<file path="src/rtl/alu_issue_stage.sv">
// ID/EX issue stage: decodes RV32I ALU/load/store instructions into ALU control
// and operands, held in a single valid/ready pipeline slot with flush support.
module alu_issue_stage #(
   parameter int XLEN   = 32,
   parameter int CTRL_W = 4
) (
   input  logic              clk,
   input  logic              rst_n,
   input  logic              in_valid,
   output logic              in_ready,
   input  logic [31:0]       instr,
   input  logic [XLEN-1:0]   pc_in,
   input  logic [XLEN-1:0]   rs1_data,
   input  logic [XLEN-1:0]   rs2_data,
   input  logic              flush,
   input  logic              out_ready,
   output logic              out_valid,
   output logic [CTRL_W-1:0] alu_ctrl,
   output logic [XLEN-1:0]   op_a,
   output logic [XLEN-1:0]   op_b,
   output logic [XLEN-1:0]   store_data,
   output logic [4:0]        rd_addr,
   output logic              reg_write,
   output logic              illegal,
   output logic [XLEN-1:0]   pc_out
);

   localparam logic [6:0] OP_R     = 7'b0110011;
   localparam logic [6:0] OP_I     = 7'b0010011;
   localparam logic [6:0] OP_LOAD  = 7'b0000011;
   localparam logic [6:0] OP_STORE = 7'b0100011;

   localparam logic [CTRL_W-1:0] ALU_ADD = CTRL_W'(4'b0000);
   localparam logic [CTRL_W-1:0] ALU_SUB = CTRL_W'(4'b0001);
   localparam logic [CTRL_W-1:0] ALU_XOR = CTRL_W'(4'b0111);
   localparam logic [CTRL_W-1:0] ALU_OR  = CTRL_W'(4'b1000);
   localparam logic [CTRL_W-1:0] ALU_AND = CTRL_W'(4'b1001);

   logic [6:0]        opcode_s;
   logic [2:0]        f3_s;
   logic [6:0]        f7_s;
   logic [XLEN-1:0]   imm_i_s;
   logic [XLEN-1:0]   imm_s_s;
   logic              unused_rs1_idx_s;

   logic              illegal_s;
   logic [CTRL_W-1:0] alu_ctrl_s;
   logic [XLEN-1:0]   op_a_s;
   logic [XLEN-1:0]   op_b_s;
   logic [4:0]        rd_s;
   logic              writes_rd_s;
   logic              reg_write_s;
   logic              load_s;

   logic              out_valid_r;
   logic [CTRL_W-1:0] alu_ctrl_r;
   logic [XLEN-1:0]   op_a_r;
   logic [XLEN-1:0]   op_b_r;
   logic [XLEN-1:0]   store_data_r;
   logic [4:0]        rd_addr_r;
   logic              reg_write_r;
   logic              illegal_r;
   logic [XLEN-1:0]   pc_out_r;

   assign opcode_s         = instr[6:0];
   assign f3_s             = instr[14:12];
   assign f7_s             = instr[31:25];
   assign imm_i_s          = {{(XLEN-12){instr[31]}}, instr[31:20]};
   assign imm_s_s          = {{(XLEN-12){instr[31]}}, instr[31:25], instr[11:7]};
   // Register indices arrive pre-read as rs1_data/rs2_data; rs1 index is not needed here.
   assign unused_rs1_idx_s = ^instr[19:15];

   // Instruction decode and operand selection; illegal encodings issue with zeroed fields.
   always_comb begin
      illegal_s   = 1'b0;
      alu_ctrl_s  = ALU_ADD;
      op_a_s      = rs1_data;
      op_b_s      = rs2_data;
      rd_s        = instr[11:7];
      writes_rd_s = 1'b0;
      case (opcode_s)
         OP_R: begin
            writes_rd_s = 1'b1;
            case (f3_s)
               3'b000: begin
                  if (f7_s == 7'b0000000) begin
                     alu_ctrl_s = ALU_ADD;
                  end else if (f7_s == 7'b0100000) begin
                     alu_ctrl_s = ALU_SUB;
                  end else begin
                     illegal_s = 1'b1;
                  end
               end
               3'b100:  alu_ctrl_s = ALU_XOR;
               3'b110:  alu_ctrl_s = ALU_OR;
               3'b111:  alu_ctrl_s = ALU_AND;
               default: illegal_s  = 1'b1;
            endcase
            if ((f3_s != 3'b000) && (f7_s != 7'b0000000)) begin
               illegal_s = 1'b1;
            end else begin
               illegal_s = illegal_s;
            end
         end
         OP_I: begin
            writes_rd_s = 1'b1;
            op_b_s      = imm_i_s;
            case (f3_s)
               3'b000:  alu_ctrl_s = ALU_ADD;
               3'b100:  alu_ctrl_s = ALU_XOR;
               3'b110:  alu_ctrl_s = ALU_OR;
               3'b111:  alu_ctrl_s = ALU_AND;
               default: illegal_s  = 1'b1;
            endcase
         end
         OP_LOAD: begin
            writes_rd_s = 1'b1;
            op_b_s      = imm_i_s;
            case (f3_s)
               3'b000, 3'b001, 3'b010, 3'b100, 3'b101: alu_ctrl_s = ALU_ADD;
               default:                                illegal_s  = 1'b1;
            endcase
         end
         OP_STORE: begin
            op_b_s = imm_s_s;
            rd_s   = 5'd0;
            case (f3_s)
               3'b000, 3'b001, 3'b010: alu_ctrl_s = ALU_ADD;
               default:                illegal_s  = 1'b1;
            endcase
         end
         default: illegal_s = 1'b1;
      endcase
      if (illegal_s) begin
         alu_ctrl_s  = ALU_ADD;
         op_a_s      = '0;
         op_b_s      = '0;
         rd_s        = 5'd0;
         writes_rd_s = 1'b0;
      end else begin
         op_a_s = rs1_data;
      end
   end

   assign reg_write_s = writes_rd_s & (rd_s != 5'd0);
   assign in_ready    = ~out_valid_r | out_ready;
   assign load_s      = in_valid & in_ready & ~flush;

   // Pipeline slot: flush beats load and drain; a stall holds every field.
   always_ff @(posedge clk or negedge rst_n) begin
      if (!rst_n) begin
         out_valid_r  <= 1'b0;
         alu_ctrl_r   <= '0;
         op_a_r       <= '0;
         op_b_r       <= '0;
         store_data_r <= '0;
         rd_addr_r    <= 5'd0;
         reg_write_r  <= 1'b0;
         illegal_r    <= 1'b0;
         pc_out_r     <= '0;
      end else if (flush) begin
         out_valid_r <= 1'b0;
      end else if (load_s) begin
         out_valid_r  <= 1'b1;
         alu_ctrl_r   <= alu_ctrl_s;
         op_a_r       <= op_a_s;
         op_b_r       <= op_b_s;
         store_data_r <= rs2_data;
         rd_addr_r    <= rd_s;
         reg_write_r  <= reg_write_s;
         illegal_r    <= illegal_s;
         pc_out_r     <= pc_in;
      end else if (out_ready) begin
         out_valid_r <= 1'b0;
      end else begin
         out_valid_r <= out_valid_r;
      end
   end

   assign out_valid  = out_valid_r;
   assign alu_ctrl   = alu_ctrl_r;
   assign op_a       = op_a_r;
   assign op_b       = op_b_r;
   assign store_data = store_data_r;
   assign rd_addr    = rd_addr_r;
   assign reg_write  = reg_write_r;
   assign illegal    = illegal_r;
   assign pc_out     = pc_out_r;

endmodule
</file>
<file path="config.mk">
export PLATFORM = ihp-sg13g2
export DESIGN_NAME = alu_issue_stage
export DESIGN_NICKNAME = d
export VERILOG_FILES = /design/src/rtl/alu_issue_stage.sv
export SDC_FILE = /design/constraint.sdc
export NUM_CORES = 1
export LEC_CHECK = 0
export BUFFER_PORTS_ARGS = -buffer_cell sg13g2_buf_2
export CAP_MARGIN = 20
export CORE_MARGIN = 20
export CORE_UTILIZATION = 49
export DETAILED_ROUTE_END_ITERATION = 10
export GPL_TIMING_DRIVEN = 0
export PLACE_DENSITY = 0.89
export REMOVE_ABC_BUFFERS = 1
export SYNTH_ARGS = -nofsm -noshare
export SYNTH_HDL_FRONTEND = slang
export SYNTH_SLANG_ARGS = --single-unit
</file>
<file path="constraint.sdc">
create_clock -name clk -period 1.4 [get_ports clk]
set_clock_uncertainty 0.05 [all_clocks]
set_input_delay 0.28 -clock clk [delete_from_list [all_inputs] [get_ports clk]]
set_output_delay 0.28 -clock clk [all_outputs]
set_load 0.01 [all_outputs]
</file>
* After elaboration in Yosys (flattened, before gate mapping) *
Index checks and enable logic that the tools add are counted.

storage, ports and cells
  register bits after elaboration = 140

cells by class
  equality and inequality tests = 11
  muxes and demuxes = 24
  bitwise logic cells = 6
  reductions and logical operators = 14

operators with widths
  operator                                                         count
  32-bit two-way mux                                               2
  32-bit one-hot mux with 2 select lines                           1
  7-bit by 6-bit == test with 1-bit output, second input constant  3
  4-bit one-hot mux with 4 select lines                            1
  1-bit two-way mux                                                13
  3-bit == test, second input constant                             4
  4-bit one-hot mux with 3 select lines                            1
  5-bit two-way mux                                                2
  3-bit OR reduction                                               3
  4-bit one-hot mux with 2 select lines                            1
  7-bit by 2-bit == test with 1-bit output, second input constant  1
  7-bit by 5-bit == test with 1-bit output, second input constant  1
  7-bit logical NOT                                                1
  7-bit nonzero test                                               1
  3-bit nonzero test                                               2
  5-bit nonzero test                                               1
  5-bit OR reduction                                               1
  4-bit two-way mux                                                1
  1-bit one-hot mux with 4 select lines                            1
  4-bit OR reduction                                               1
  1-bit AND                                                        3
  3-bit by 1-bit == test with 1-bit output, second input constant  1
  3-bit by 2-bit == test with 1-bit output, second input constant  1
  3-bit logical NOT                                                1
  6 further kinds                                                  7

* Logic depth before layout (Yosys ltp) *
Gate-level depths: netlist (run 1).

  depth after elaboration = 9
  depth in mapped cells = 8
  gate-level depth less buffers = 4

* Worst setup path after synthesis (run 1) *
No wires, ideal clock.

  kind = input-to-reg
  start = in instr[5]
  end = reg op_b_r[0] (netlist: op_b[0])
  library setup time = 0.139 ns
  data arrival time = 1.082 ns
  slack = 0.128 ns
  stages = 8
  path buffers = 4
  path through = buf_8 and2_1 a221oi_1 nand3_1 buf_4 buf_16 buf_16 a221oi_1

between the ends
  word-level cells in the longest chain between the ends = 4
  elaborated cells on any way between the ends = 8

ends and longest elaborated chain
  what                                                                                                  line  RTL
  start: declaration                                                                                    11    input logic [31:0] instr,
  7-bit by 2-bit == test with 1-bit output or 7-bit by 5-bit == test with 1-bit output (tied branches)  81    case (opcode_s)
  2-bit OR reduction (no line)                                                                          n/a
  32-bit one-hot mux with 2 select lines                                                                81
  32-bit two-way mux (*)                                                                                134   if (illegal_s) begin
  end signal: assignment                                                                                167   op_b_r <= op_b_s;
  end: declaration                                                                                      58    logic [XLEN-1:0] op_b_r;

Every way passes the cells marked *; elsewhere a longest branch is shown, timed or not.
A chain may end at the register's enable or synchronous reset.

* Worst setup path after layout (run 1) *
  start = reg out_valid_r (netlist: out_valid)
  end = reg pc_out_r[3] (netlist: pc_out[3])

between the ends
  word-level cells in the longest chain between the ends = 5

ends and longest elaborated chain
  what                           line  RTL
  start: declaration             55    logic out_valid_r;
  start signal: assignment       176   out_valid_r <= out_valid_r;
  1-bit inverter                 146   assign in_ready = ~out_valid_r | out_ready;
  1-bit bitwise OR               146
  1-bit AND (2 in series)        147   assign load_s = in_valid & in_ready & ~flush;
  2-bit AND reduction (no line)  n/a
  end signal: assignment         172   pc_out_r <= pc_in;
  end: declaration               63    logic [XLEN-1:0] pc_out_r;

No other way between the ends.

==> reports/metrics.yaml, run 1 <==
synth:
  synth.distinct_cells: 27
  syn_area_mm2: 0.0111
  synth-seq-cells: 139
  synth_area_leaders: "dfrbpq_1 62%, mux2_1 11%, nand2_1 7.2%, a221oi_1 5.0%, a22oi_1 3.2%"
  syn-instance-count: 528
  yosysTopAreaCell: "dfrbpq_1"
  syn_avg_cell_area_um2: 20.9
  synth_top_area_share_pct: 61.6
  synth-seq-area-share_pct: 61.6
  yosysWarningCount: 1
worst_hold_path:
  hold_depth: 3
  hp-class: "input pin to flip-flop"
grt:
  grt_pass1_vias: 5870
  grt_pass1_wl_um: 45700
  gr-usage-all-layers_pct: 11.3
  grt_max_degree: 17
  grt_overflow: 0
  antenna_found_initial: 0
clock_network:
  cts.sinks: 139
  htree_num_levels: 5
  clk_pin_slew_ps: 30
  cts_made_buffers: 49
  cts_max_path_buffers: 3
  root_buffer: "buf_8"
  cts_tree: "done"
  clk_latency_ps: 360
detailed_routing:
  wl_metal3_um: 13600
  drt-metal2-wl_um: 16400
  routed_via_density: 6.18
  vias: 5587
  drc: 0
  dr.pass1.iters: 4
  antenna_left: 0
  drt_iter0_markers: 443
  wl_per_cell_um: 34.3
  wirelength_um: 31000
  wl_metal4_um: 988
sta:
  fin_tns_setup_ps: 0
  hold_ws_ps: 37.1
  hold_viol_final: 0
  layout_min_cycle_time_ps: 1330
  min_period_over_period_pct: 95.0
  rsz0062_at_grt: "no"
  drv_slew: 0
  worst_slack_ps: 70.5
  setup_violations: 0
  drv_fanout: 1
  relSlewSlack_pct: 80.9
  worst_pin_slew_ps: 478
  fmax_ghz: 0.752
floorplanning:
  num_rows: 39
  placeableCoreArea_mm2: 0.0221
  die_w_um: 190
  start_util_pct: 50.1
  dieArea_mm2: 0.0362
  dieHeight_um: 190
  tap_cells: 0
  ios: 274
power:
  p_per_area_mw_per_mm2: 805
  p_total_mw: 12.4
  leakage_nw: 556
  vdd_drop_max_mv: 12.5
setup_path:
  crit_buf_inv: 4
  crit_family: "buffers and inverters"
  path_cells: "nand2b_2 > and2_2 > buf_2 > buf_1 > buf_2 > buf_2 > mux2_1"
  worstSetupPathType: "flip-flop to flip-flop"
  worst-path-stages: 7
  crit_required_ps: 1590
  slowest_delay_ps: 190
  critical-path-slowest-cell: "mux2_1"
  cp-start-kind: "flip-flop"
  critPathMaxFanout: 8
  crit_top_cell: "buf_2"
  cp-end-kind: "flip-flop"
  worstPathArrival_ps: 1520
  reg2regPathDepth: 7
layout:
  nets: 1028
  final_common_cell: "buf_2"
  area_delta_synth_final_pct: 39.4
  layout_common_cells: "288 x buf_2, 139 x dfrbpq_1, 109 x nand2_1"
  drive_gt1_share_pct: 39.6
  finalNonFillerCells: 904
  antenna_cells: 0
place:
  port_buffers: 268
  dp_cells: 839
  pre_cts_slack_ps: -604
  gp_congestion: 0.600
  dpl.hpwl_um: 24200
outcome:
  violations: "max-fanout violations"
  status: "complete, but fails checks"
run:
  cap_violations: 0
==> repair_timing <==
item | in CTS | in global routing
endpoints found under the setup margin | 102 | 101
setup buffers | 3 | 3
endpoints found under the hold margin | 1 | 0
hold buffers | 1 | 0
pin swaps | 2 | 5
gates resized for setup | 31 | 22
==> Yosys cell counts <==
| cell type | instances |
|---|---|
| nand4_1 | 8 |
| nand2b_1 | 5 |
| buf_2 | 16 |
| or2_1 | 4 |
| and4_1 | 1 |
| mux2_1 | 64 |
| nor4_1 | 4 |
| buf_16 | 2 |
| a22oi_1 | 33 |
| buf_8 | 1 |
| and2_1 | 3 |
| nor3_1 | 2 |
| nand2_1 | 110 |
| inv_1 | 4 |
| nor2b_1 | 3 |
| dfrbpq_1 | 139 |
| nor2_2 | 1 |
| nand3_1 | 2 |
| nor2_1 | 33 |
| o21ai_1 | 10 |
| a21oi_1 | 12 |
| a221oi_1 | 38 |
| buf_1 | 21 |
| buf_4 | 7 |
| or4_1 | 1 |
| nand2b_2 | 2 |
| a21o_1 | 2 |
==> sequential cells by signal, summed over array words and instances, names as in the netlist <==
| name | flops |
|---|---|
| out_valid | 1 |
| alu_ctrl | 3 |
| store_data | 32 |
| op_a | 32 |
| rd_addr | 5 |
| reg_write | 1 |
| illegal | 1 |
| pc_out | 32 |
| op_b | 32 |
==> layout make-up <==
type                       instances  area [µm²]
sequential                       139        6810
clock buffer                      49        1500
clock inverter                    11        59.9
multi-input combinational        338        3720
timing repair buffer             363        3290
fill                             960        6670
inverter                           4        21.8
==> metrics by stage <==
step,utilization (%),cell area (µm²)
2_1_floorplan,-,10500
3_3_place_gp,58.7,13000
4_1_cts,69.3,15300
3_5_place_dp,61.7,13600
6_report,69.8,15400
5_1_grt,69.8,15400
==> power by group <==
group / switching [mW] / internal, mW / total, mW
clock network: 1.47 / 3.41 / 4.87
logic: 0.670 / 0.672 / 1.34
registers: 0.176 / 6.00 / 6.18
total: 2.31 / 10.1 / 12.4
==> worst min-delay path, delay by kind of cell <==
family / cells / cell delay, ps
buffers and inverters: 1 / 60
AO/OA/AOI/OAI: 1 / 50
AND/OR/NAND/NOR: 1 / 30
==> metal layers <==
layer	part of all wire, %	GRT usage [%]	vias up
Metal1	-	-	2743
Metal2	53	28.5	2685
Metal3	44	17.4	157
Metal4	3.2	0.408	2
Metal5	0.013	0	-
==> worst paths after layout <==
kind / to / startpoint / slack [ps]
max in group asynchronous: op_a[10] / rst_n / 390
hold / removal: op_a[19] / rs1_data[19] / 40
setup reg to reg: pc_out[3] / out_valid / 70
min in group asynchronous: store_data[22] / rst_n / 220
hold reg to reg: rd_addr[1] / rd_addr[1] / 230
setup / recovery: pc_out[3] / out_valid / 70
==> kinds of logic (layout without fill, tap and decap cells) <==
| logic type | Yosys count | after routing | synth area share, % |
|---|---|---|---|
| mux | 64 | 64 | 10.5 |
| compound gates | 95 | 95 | 10.3 |
| flops | 139 | 139 | 61.6 |
| simple gates | 179 | 179 | 12.8 |
| buf+inv | 51 | 427 | 4.84 |
Note: power is estimated with default switching activity, not from simulation.
==> run 2, diff against run 1 <==
--- a/config.mk
+++ b/config.mk
@@ -5,13 +5,14 @@
 export SDC_FILE = /design/constraint.sdc
 export NUM_CORES = 1
 export LEC_CHECK = 0
+export ABC_AREA = 1
 export BUFFER_PORTS_ARGS = -buffer_cell sg13g2_buf_2
 export CAP_MARGIN = 20
 export CORE_MARGIN = 20
 export CORE_UTILIZATION = 49
 export DETAILED_ROUTE_END_ITERATION = 10
 export GPL_TIMING_DRIVEN = 0
-export PLACE_DENSITY = 0.89
+export PLACE_DENSITY = 0.88
 export REMOVE_ABC_BUFFERS = 1
 export SYNTH_ARGS = -nofsm -noshare
 export SYNTH_HDL_FRONTEND = slang
==> run 2 against run 1 <==
  * Final cell count grew 10%
  * Power shrank 6.2%
  * The flow still finishes with violations (max-fanout violations)
  * Synthesized cell count grew 15%
  * Hold slack gained 1.0 ps
  * Non-clock buffer count grew 5
  * Combinational power shrank 30%
  * Clock-buffer cell count is the same
  * Via count shrank 1.6%
  * Utilization grew 1.3 points
  * Maximum frequency shrank 1.1%
  * Register-to-register slack lost 20 ps
  * Clock power is essentially flat
==> reports/metrics.yaml, run 2 <==
outcome:
  status: "complete, but fails checks"  # unchanged
  violations: "max-fanout violations"  # unchanged
place:
  gp_congestion: 0.596  # was 0.600
  port_buffers: 268  # unchanged
  dp_cells: 915  # was 839
  dpl.hpwl_um: 23200  # was 24200 µm
setup_path:
  cp-startpoint: "instr[3]"  # was out_valid
  slowest_delay_ps: 180  # was 190 ps
  crit_buf_inv: 5  # was 4
  cp-end-kind: "flip-flop"  # unchanged
  worstPathArrival_ps: 1520  # about the same
  cp-start-kind: "input pin"  # was flip-flop
  critical-path-slowest-cell: "and3_2"  # was mux2_1
  path_cells: "buf_2 > nor2_2 > and3_2 > nand2_2 > nor3_2 > buf_8 > nor2b_2 > inv_8 > buf_8 > and3_2 > buf_4 > o21ai_1 > o21ai_1"  # was nand2b_2 > and2_2 > buf_2 > buf_1 > buf_2 > buf_2 > mux2_1
  crit_required_ps: 1580  # was 1590 ps
  crit_family: "simple AND/OR/NAND/NOR gates"  # was buffers and inverters
  critPathMaxFanout: 8  # unchanged
  worstSetupPathType: "input pin to flip-flop"  # was flip-flop to flip-flop
  reg2reg_from: "out_valid"  # unchanged
layout:
  final_common_cell: "buf_2"  # unchanged
  finalNonFillerCells: 994  # was 904
  multiInputGateArea_mm2: 0.00326  # was 0.00372 mm²
  seqCellArea_mm2: 0.00681  # about the same
  antenna_cells: 0  # unchanged
  nets: 1118  # was 1028
  layout_common_cells: "287 x buf_2, 138 x dfrbpq_1, 128 x o21ai_1"  # was 288 x buf_2, 139 x dfrbpq_1, 109 x nand2_1
  area_delta_synth_final_pct: 42.0  # was 39.4%
  drive_gt1_share_pct: 37.7  # was 39.6%
  num-fill-cells: 965  # was 960
run:
  cap_violations: 0  # unchanged
sta:
  drv_fanout: 1  # unchanged
  min_period_over_period_pct: 96.1  # was 95.0%
  drv_slew: 0  # unchanged
  layout_min_cycle_time_ps: 1340  # was 1330 ps
  fin_tns_setup_ps: 0  # unchanged
  hold_ws_ps: 38.2  # was 37.1 ps
  worst_pin_slew_ps: 254  # was 478 ps
  relSlewSlack_pct: 89.9  # was 80.9%
  rsz0062_at_grt: "yes"  # was no
  hold_viol_final: 0  # unchanged
  fmax_ghz: 0.744  # was 0.752 GHz
  setup_violations: 0  # unchanged
detailed_routing:
  routed_via_density: 5.53  # was 6.18
  wl_per_cell_um: 29.7  # was 34.3 µm
  wirelength_um: 29500  # was 31000 µm
  drt_iter0_markers: 304  # was 443
  drc: 0  # unchanged
  dr.pass1.iters: 4  # unchanged
  antenna_left: 0  # unchanged
  vias: 5499  # was 5587
grt:
  grt_pass1_wl_um: 42800  # was 45700 µm
  grt_overflow: 0  # unchanged
  grt_pass1_vias: 5614  # was 5870
  antenna_found_initial: 0  # unchanged
  gr-usage-all-layers_pct: 10.6  # was 11.3%
  grt_max_degree: 17  # unchanged
worst_hold_path:
  hp-class: "input pin to flip-flop"  # unchanged
  hold_start: "rs1_data[31]"  # was rs1_data[19]
synth:
  syn_avg_cell_area_um2: 18.3  # was 20.9 µm²
  yosysTopAreaCell: "dfrbpq_1"  # unchanged
  synth_top_area_share_pct: 61.4  # was 61.6%
  synth_ff_type: "dfrbpq_1"  # unchanged
  yosysMostFrequentCell: "dfrbpq_1"  # unchanged
  syn-instance-count: 606  # was 528
  synth.distinct_cells: 27  # unchanged
  synth_area_leaders: "dfrbpq_1 61%, o21ai_1 10%, mux2_1 6.2%, nand2_1 6.0%, inv_1 4.6%"  # was dfrbpq_1 62%, mux2_1 11%, nand2_1 7.2%, a221oi_1 5.0%, a22oi_1 3.2%
  synth-seq-cells: 139  # unchanged
  synth_commonest_cells: "139 x dfrbpq_1, 128 x o21ai_1, 94 x inv_1, 92 x nand2_1, 38 x mux2_1"  # was 139 x dfrbpq_1, 110 x nand2_1, 64 x mux2_1, 38 x a221oi_1
  synth-seq-area-share_pct: 61.4  # was 61.6%
  syn_area_mm2: 0.0111  # about the same
  yosysWarningCount: 1  # unchanged
floorplanning:
  dieArea_mm2: 0.0363  # was 0.0362 mm²
  num_rows: 39  # unchanged
  start_util_pct: 50.1  # about the same
  dieHeight_um: 190  # about the same
  placeableCoreArea_mm2: 0.0221  # about the same
  die_w_um: 190  # about the same
  ios: 274  # unchanged
  tap_cells: 0  # unchanged
clock_network:
  clk_latency_ps: 370  # was 360 ps
  cts.sinks: 139  # unchanged
  cts_max_path_buffers: 3  # unchanged
  cts_tree: "done"  # unchanged
  clk_pin_slew_ps: 30  # about the same
  cts_made_buffers: 49  # unchanged
  htree_num_levels: 5  # unchanged
  root_buffer: "buf_8"  # unchanged
power:
  vdd_drop_max_mv: 6.63  # was 12.5 mV
  leakage_nw: 544  # was 556 nW
  p_per_area_mw_per_mm2: 738  # was 805 mW/mm²
[run 2: cell types whose count changed in the layout (fill, tap and decap cells not counted), moves of 21 or more]
| cell | previous run | this run |
|---|---|---|
| o21ai_1 | 10 | 128 |
| nand2_1 | 109 | 88 |
| a221oi_1 | 38 | 5 |
| a22oi_1 | 33 | 0 |
| nor2_1 | 33 | 11 |
| mux2_1 | 64 | 38 |
| inv_1 | 15 | 104 |
[run 2: routing by layer]
metal / wire (µm) / share of wire [%] / vias to the layer above / track usage (%)
Metal2: 15600 / 53 / 2545 / 27.0
Metal3: 13300 / 45 / 119 / 16.7
Metal4: 577 / 2.0 / 2 / 0
Metal1: - / - / 2833 / -
Metal5: 49 / 0.17 / - / 0
[run 2: final cells by class]
class	count	area share [%]
Sequential cell	139	43.2
Timing Repair Buffer	368	22.7
Inverter	95	3.44
Clock buffer	49	9.55
Multi-Input combinational cell	332	20.7
Clock inverter	11	0.380
[run 2: through the flow]
stage	cell area (µm²)	utilization [%]	worst slack (ps)	power [mW]
5_1_grt	15700	71.1	-3.69	12.0
3_3_place_gp	13000	58.7	-6730	6.79
4_1_cts	15400	69.6	-4.38	11.6
6_report	15700	71.1	55.2	11.6
3_5_place_dp	13600	61.4	-1270	6.78
2_1_floorplan	10600	-	-4180	6.26
[run 2: worst register-to-register path, stage by stage (launching register included)]
cell,delay [ps]
dfrbpq_2,180
nand2b_1,60
nand2_2,120
buf_2,140
buf_4,120
buf_2,120
buf_2,140
nor3_1,130
o21ai_1,90
o21ai_1,40
[run 2: worst paths after layout]
| kind | endpoint | cells after the start | slack, ps |
|---|---|---|---|
| setup / recovery | op_b[12] | 13 | 60 |
| hold / removal | op_a[31] | 3 | 40 |
| setup reg to reg | op_b[26] | 9 | 60 |
| hold reg to reg | store_data[17] | 2 | 230 |
| max in group asynchronous | store_data[26] | 5 | 350 |
| min in group asynchronous | op_a[4] | 3 | 420 |
[run 2: logic make-up after synthesis]
| logic type | after synthesis | synth area share (%) |
|---|---|---|
| simple gates | 155 | 11.2 |
| compound gates | 139 | 11.7 |
| flops | 139 | 61.4 |
| buf+inv | 135 | 9.50 |
| mux | 38 | 6.22 |
[run 2: report_power, final]
part / total, mW / switching [mW] / internal [mW]
Clock: 4.84 / 1.43 / 3.41
Combinational: 0.936 / 0.464 / 0.471
Sequential: 5.85 / 0.108 / 5.74
[run 2: what timing repair did]
action                                 4_1_cts  5_1_grt
gates resized for setup                     50       34
setup endpoints to repair                   99       68
hold buffers                                 1        0
setup buffers                                8       14
endpoints found under the hold margin        1        0
pin swaps                                    3       12
==> run 3, diff against run 2 <==
--- a/config.mk
+++ b/config.mk
@@ -9,10 +9,11 @@
 export BUFFER_PORTS_ARGS = -buffer_cell sg13g2_buf_2
 export CAP_MARGIN = 20
 export CORE_MARGIN = 20
-export CORE_UTILIZATION = 49
+export CORE_UTILIZATION = 45
+export CTS_BUF_LIST = sg13g2_buf_2 sg13g2_buf_4 sg13g2_buf_8
 export DETAILED_ROUTE_END_ITERATION = 10
 export GPL_TIMING_DRIVEN = 0
-export PLACE_DENSITY = 0.88
+export PLACE_DENSITY = 0.86
 export REMOVE_ABC_BUFFERS = 1
 export SYNTH_ARGS = -nofsm -noshare
 export SYNTH_HDL_FRONTEND = slang
==> constraint.sdc (replaced) <==
create_clock -name clk -period 1.2 [get_ports clk]
set_clock_uncertainty 0.05 [all_clocks]
set_input_delay 0.24 -clock clk [delete_from_list [all_inputs] [get_ports clk]]
set_output_delay 0.24 -clock clk [all_outputs]
set_load 0.01 [all_outputs]
==> run 3 against run 2 <==
  * The run ends with max-fanout violations, negative setup slack unresolved
  * Critical endpoint is now op_a[16]
  * Clock-buffer cell count is the same
  * Design area up 5.0%
  * Utilization fell by 1.2 points
  * Global-route usage fell by 0.21 points
  * Die area increased by 7.0%
  * Critical path type is now flip-flop to flip-flop
  * Routed wire length increased by 5.2%
  * First-iteration DRC count grew 41%
==> reports/metrics.yaml, run 3 (same netlist as run 2, synthesis figures left out) <==
outcome:
  status: "complete, but fails checks"  # unchanged
  violations: "max-fanout violations, negative setup slack"  # was max-fanout violations
detailed_routing:
  wl_metal4_um: 790  # was 577 µm
  routed_via_density: 5.47  # was 5.53
  drt_iter0_markers: 430  # was 304
  wirelength_um: 31100  # was 29500 µm
  dr.pass1.iters: 4  # unchanged
  wl_per_cell_um: 30.3  # was 29.7 µm
  drt-metal2-wl_um: 16800  # was 15600 µm
  vias: 5603  # was 5499
  antenna_left: 0  # unchanged
  wl_metal3_um: 13500  # was 13300 µm
  drc: 0  # unchanged
sta:
  worst_pin_slew_ps: 242  # was 254 ps
  worst_slack_ps: -248  # was 55.2 ps
  layout_min_cycle_time_ps: 1450
  rsz0062_at_grt: "yes"  # unchanged
  min_period_over_period_pct: 121
  drv_fanout: 1  # unchanged
  fmax_ghz: 0.690
  hold_ws_ps: 50.7  # was 38.2 ps
  drv_slew: 0  # unchanged
  relSlewSlack_pct: 90.4  # was 89.9%
  setup_violations: 75  # was 0
  hold_viol_final: 0  # unchanged
floorplanning:
  die_w_um: 197  # was 190 µm
  num_rows: 40  # was 39
  ios: 274  # unchanged
  start_util_pct: 46.9  # was 50.1%
  dieHeight_um: 197  # was 190 µm
  dieArea_mm2: 0.0388  # was 0.0363 mm²
  tap_cells: 0  # unchanged
  placeableCoreArea_mm2: 0.0237  # was 0.0221 mm²
layout:
  final_common_cell: "buf_2"  # unchanged
  antenna_cells: 0  # unchanged
  area_delta_synth_final_pct: 49.1  # was 42.0%
  num-fill-cells: 1034  # was 965
  multiInputGateArea_mm2: 0.00327  # was 0.00326 mm²
  finalInstanceArea_mm2: 0.0165  # was 0.0157 mm²
  nets: 1149  # was 1118
  layout_common_cells: "279 x buf_2, 139 x dfrbpq_1, 128 x o21ai_1"  # was 287 x buf_2, 138 x dfrbpq_1, 128 x o21ai_1
  seqCellArea_mm2: 0.00681  # about the same
  drive_gt1_share_pct: 39.4  # was 37.7%
clock_network:
  htree_num_levels: 5  # unchanged
  cts_made_buffers: 49  # unchanged
  cts_tree: "done"  # unchanged
  clk_latency_ps: 300  # was 370 ps
  cts.sinks: 139  # unchanged
  cts_max_path_buffers: 3  # unchanged
  clk_pin_slew_ps: 20  # was 30 ps
  root_buffer: "buf_8"  # unchanged
setup_path:
  cp-start-kind: "flip-flop"  # was input pin
  cp-end-kind: "flip-flop"  # unchanged
  worstPathArrival_ps: 1560  # was 1520 ps
  crit_required_ps: 1320  # was 1580 ps
  critPathMaxFanout: 8  # unchanged
  worstSetupPathType: "flip-flop to flip-flop"  # was input pin to flip-flop
place:
  dpl.hpwl_um: 23400  # was 23200 µm
  pre_cts_slack_ps: -1880  # was -1270 ps
  place_area_mm2: 0.0136  # about the same
  port_buffers: 268  # unchanged
  gp_congestion: 0.598  # was 0.596
grt:
  grt_max_degree: 17  # unchanged
  grt_pass1_wl_um: 45000  # was 42800 µm
  grt_pass1_vias: 5822  # was 5614
  grt_overflow: 0  # unchanged
  antenna_found_initial: 0  # unchanged
  use_metal3_pct: 16.1  # was 16.7%
  gr-usage-all-layers_pct: 10.4  # was 10.6%
  busiest_layer: "Metal2"  # unchanged
  grtUsagemetal4_pct: 0.297  # was 0%
  grt_util_metal2_pct: 26.5  # was 27.0%
run:
  cap_violations: 0  # unchanged
power:
  p_per_area_mw_per_mm2: 759  # was 738 mW/mm²
  vdd_drop_max_mv: 11.5  # was 6.63 mV
  leakage_nw: 612  # was 544 nW
worst_hold_path:
  hp-class: "input pin to flip-flop"  # unchanged
run 3: cell types whose count changed in the layout (fill, tap and decap cells not counted), sizes merged:
cell / previous run / this run
buf: 416 / 447
run 3: worst paths after layout:
| kind | startpoint | end | slack, ps | cells after the start |
|---|---|---|---|---|
| min in group asynchronous | rst_n | pc_out[6] | 400 | 3 |
| worst min-delay path | rs1_data[14] | op_a[14] | 50 | 3 |
| max in group asynchronous | rst_n | op_b[14] | 180 | 5 |
| worst min register to register | store_data[13] | store_data[13] | 230 | 2 |
| worst max-delay path | out_valid | op_a[16] | -250 | 16 |
| worst max register to register | out_valid | op_a[16] | -250 | 16 |
run 3: critical path, cell delays in order, from the launching register on:
cell	delay [ps]
dfrbpq_1	170
nand2b_1	50
buf_1	80
nand2_2	70
buf_8	90
buf_16	70
buf_16	70
inv_8	30
buf_16	60
buf_16	60
buf_16	60
nand2_2	50
buf_8	90
buf_16	80
buf_16	70
buf_16	70
o21ai_1	90
run 3: through the flow:
stage	TNS, ps	utilization [%]	total power [mW]	std cells
after floorplan	-422340	-	7.30	566
after global placement	-806760	54.9	7.92	834
after detailed placement	-134970	57.4	7.91	914
after CTS	-7540	68.2	12.5	1020
after global routing	-18240	69.9	12.9	1025
final	-13040	69.9	12.6	1025
run 3: layout make-up:
| class | count | share of cell area (%) |
|---|---|---|
| clock inverters | 11 | 0.362 |
| flip-flops and latches | 139 | 41.2 |
| clock buffers | 49 | 6.99 |
| multi-input cells | 332 | 19.8 |
| inverters | 95 | 3.38 |
| repair buffers | 399 | 28.3 |
run 3: metal layers:
layer | part of all wire, % | vias to the layer above
Metal3 | 43 | 129
Metal5 | 0 | -
Metal1 | - | 2909
Metal4 | 2.5 | 0
Metal2 | 54 | 2565
run 3: timing repair:
| action | CTS | global route |
|---|---|---|
| hold buffers | 1 | 0 |
| setup buffers | 65 | 16 |
| pin swaps | 14 | 22 |
| setup endpoints to repair | 128 | 95 |
| endpoints found under the hold margin | 1 | 0 |
| gates resized for setup | 133 | 55 |
run 3: report_power, final:
part           internal, mW  switching (mW)  total (mW)
sequential             6.70           0.128        6.83
combinational         0.636           0.563        1.20
clock                  3.01            1.52        4.53
total                  10.3            2.22        12.6
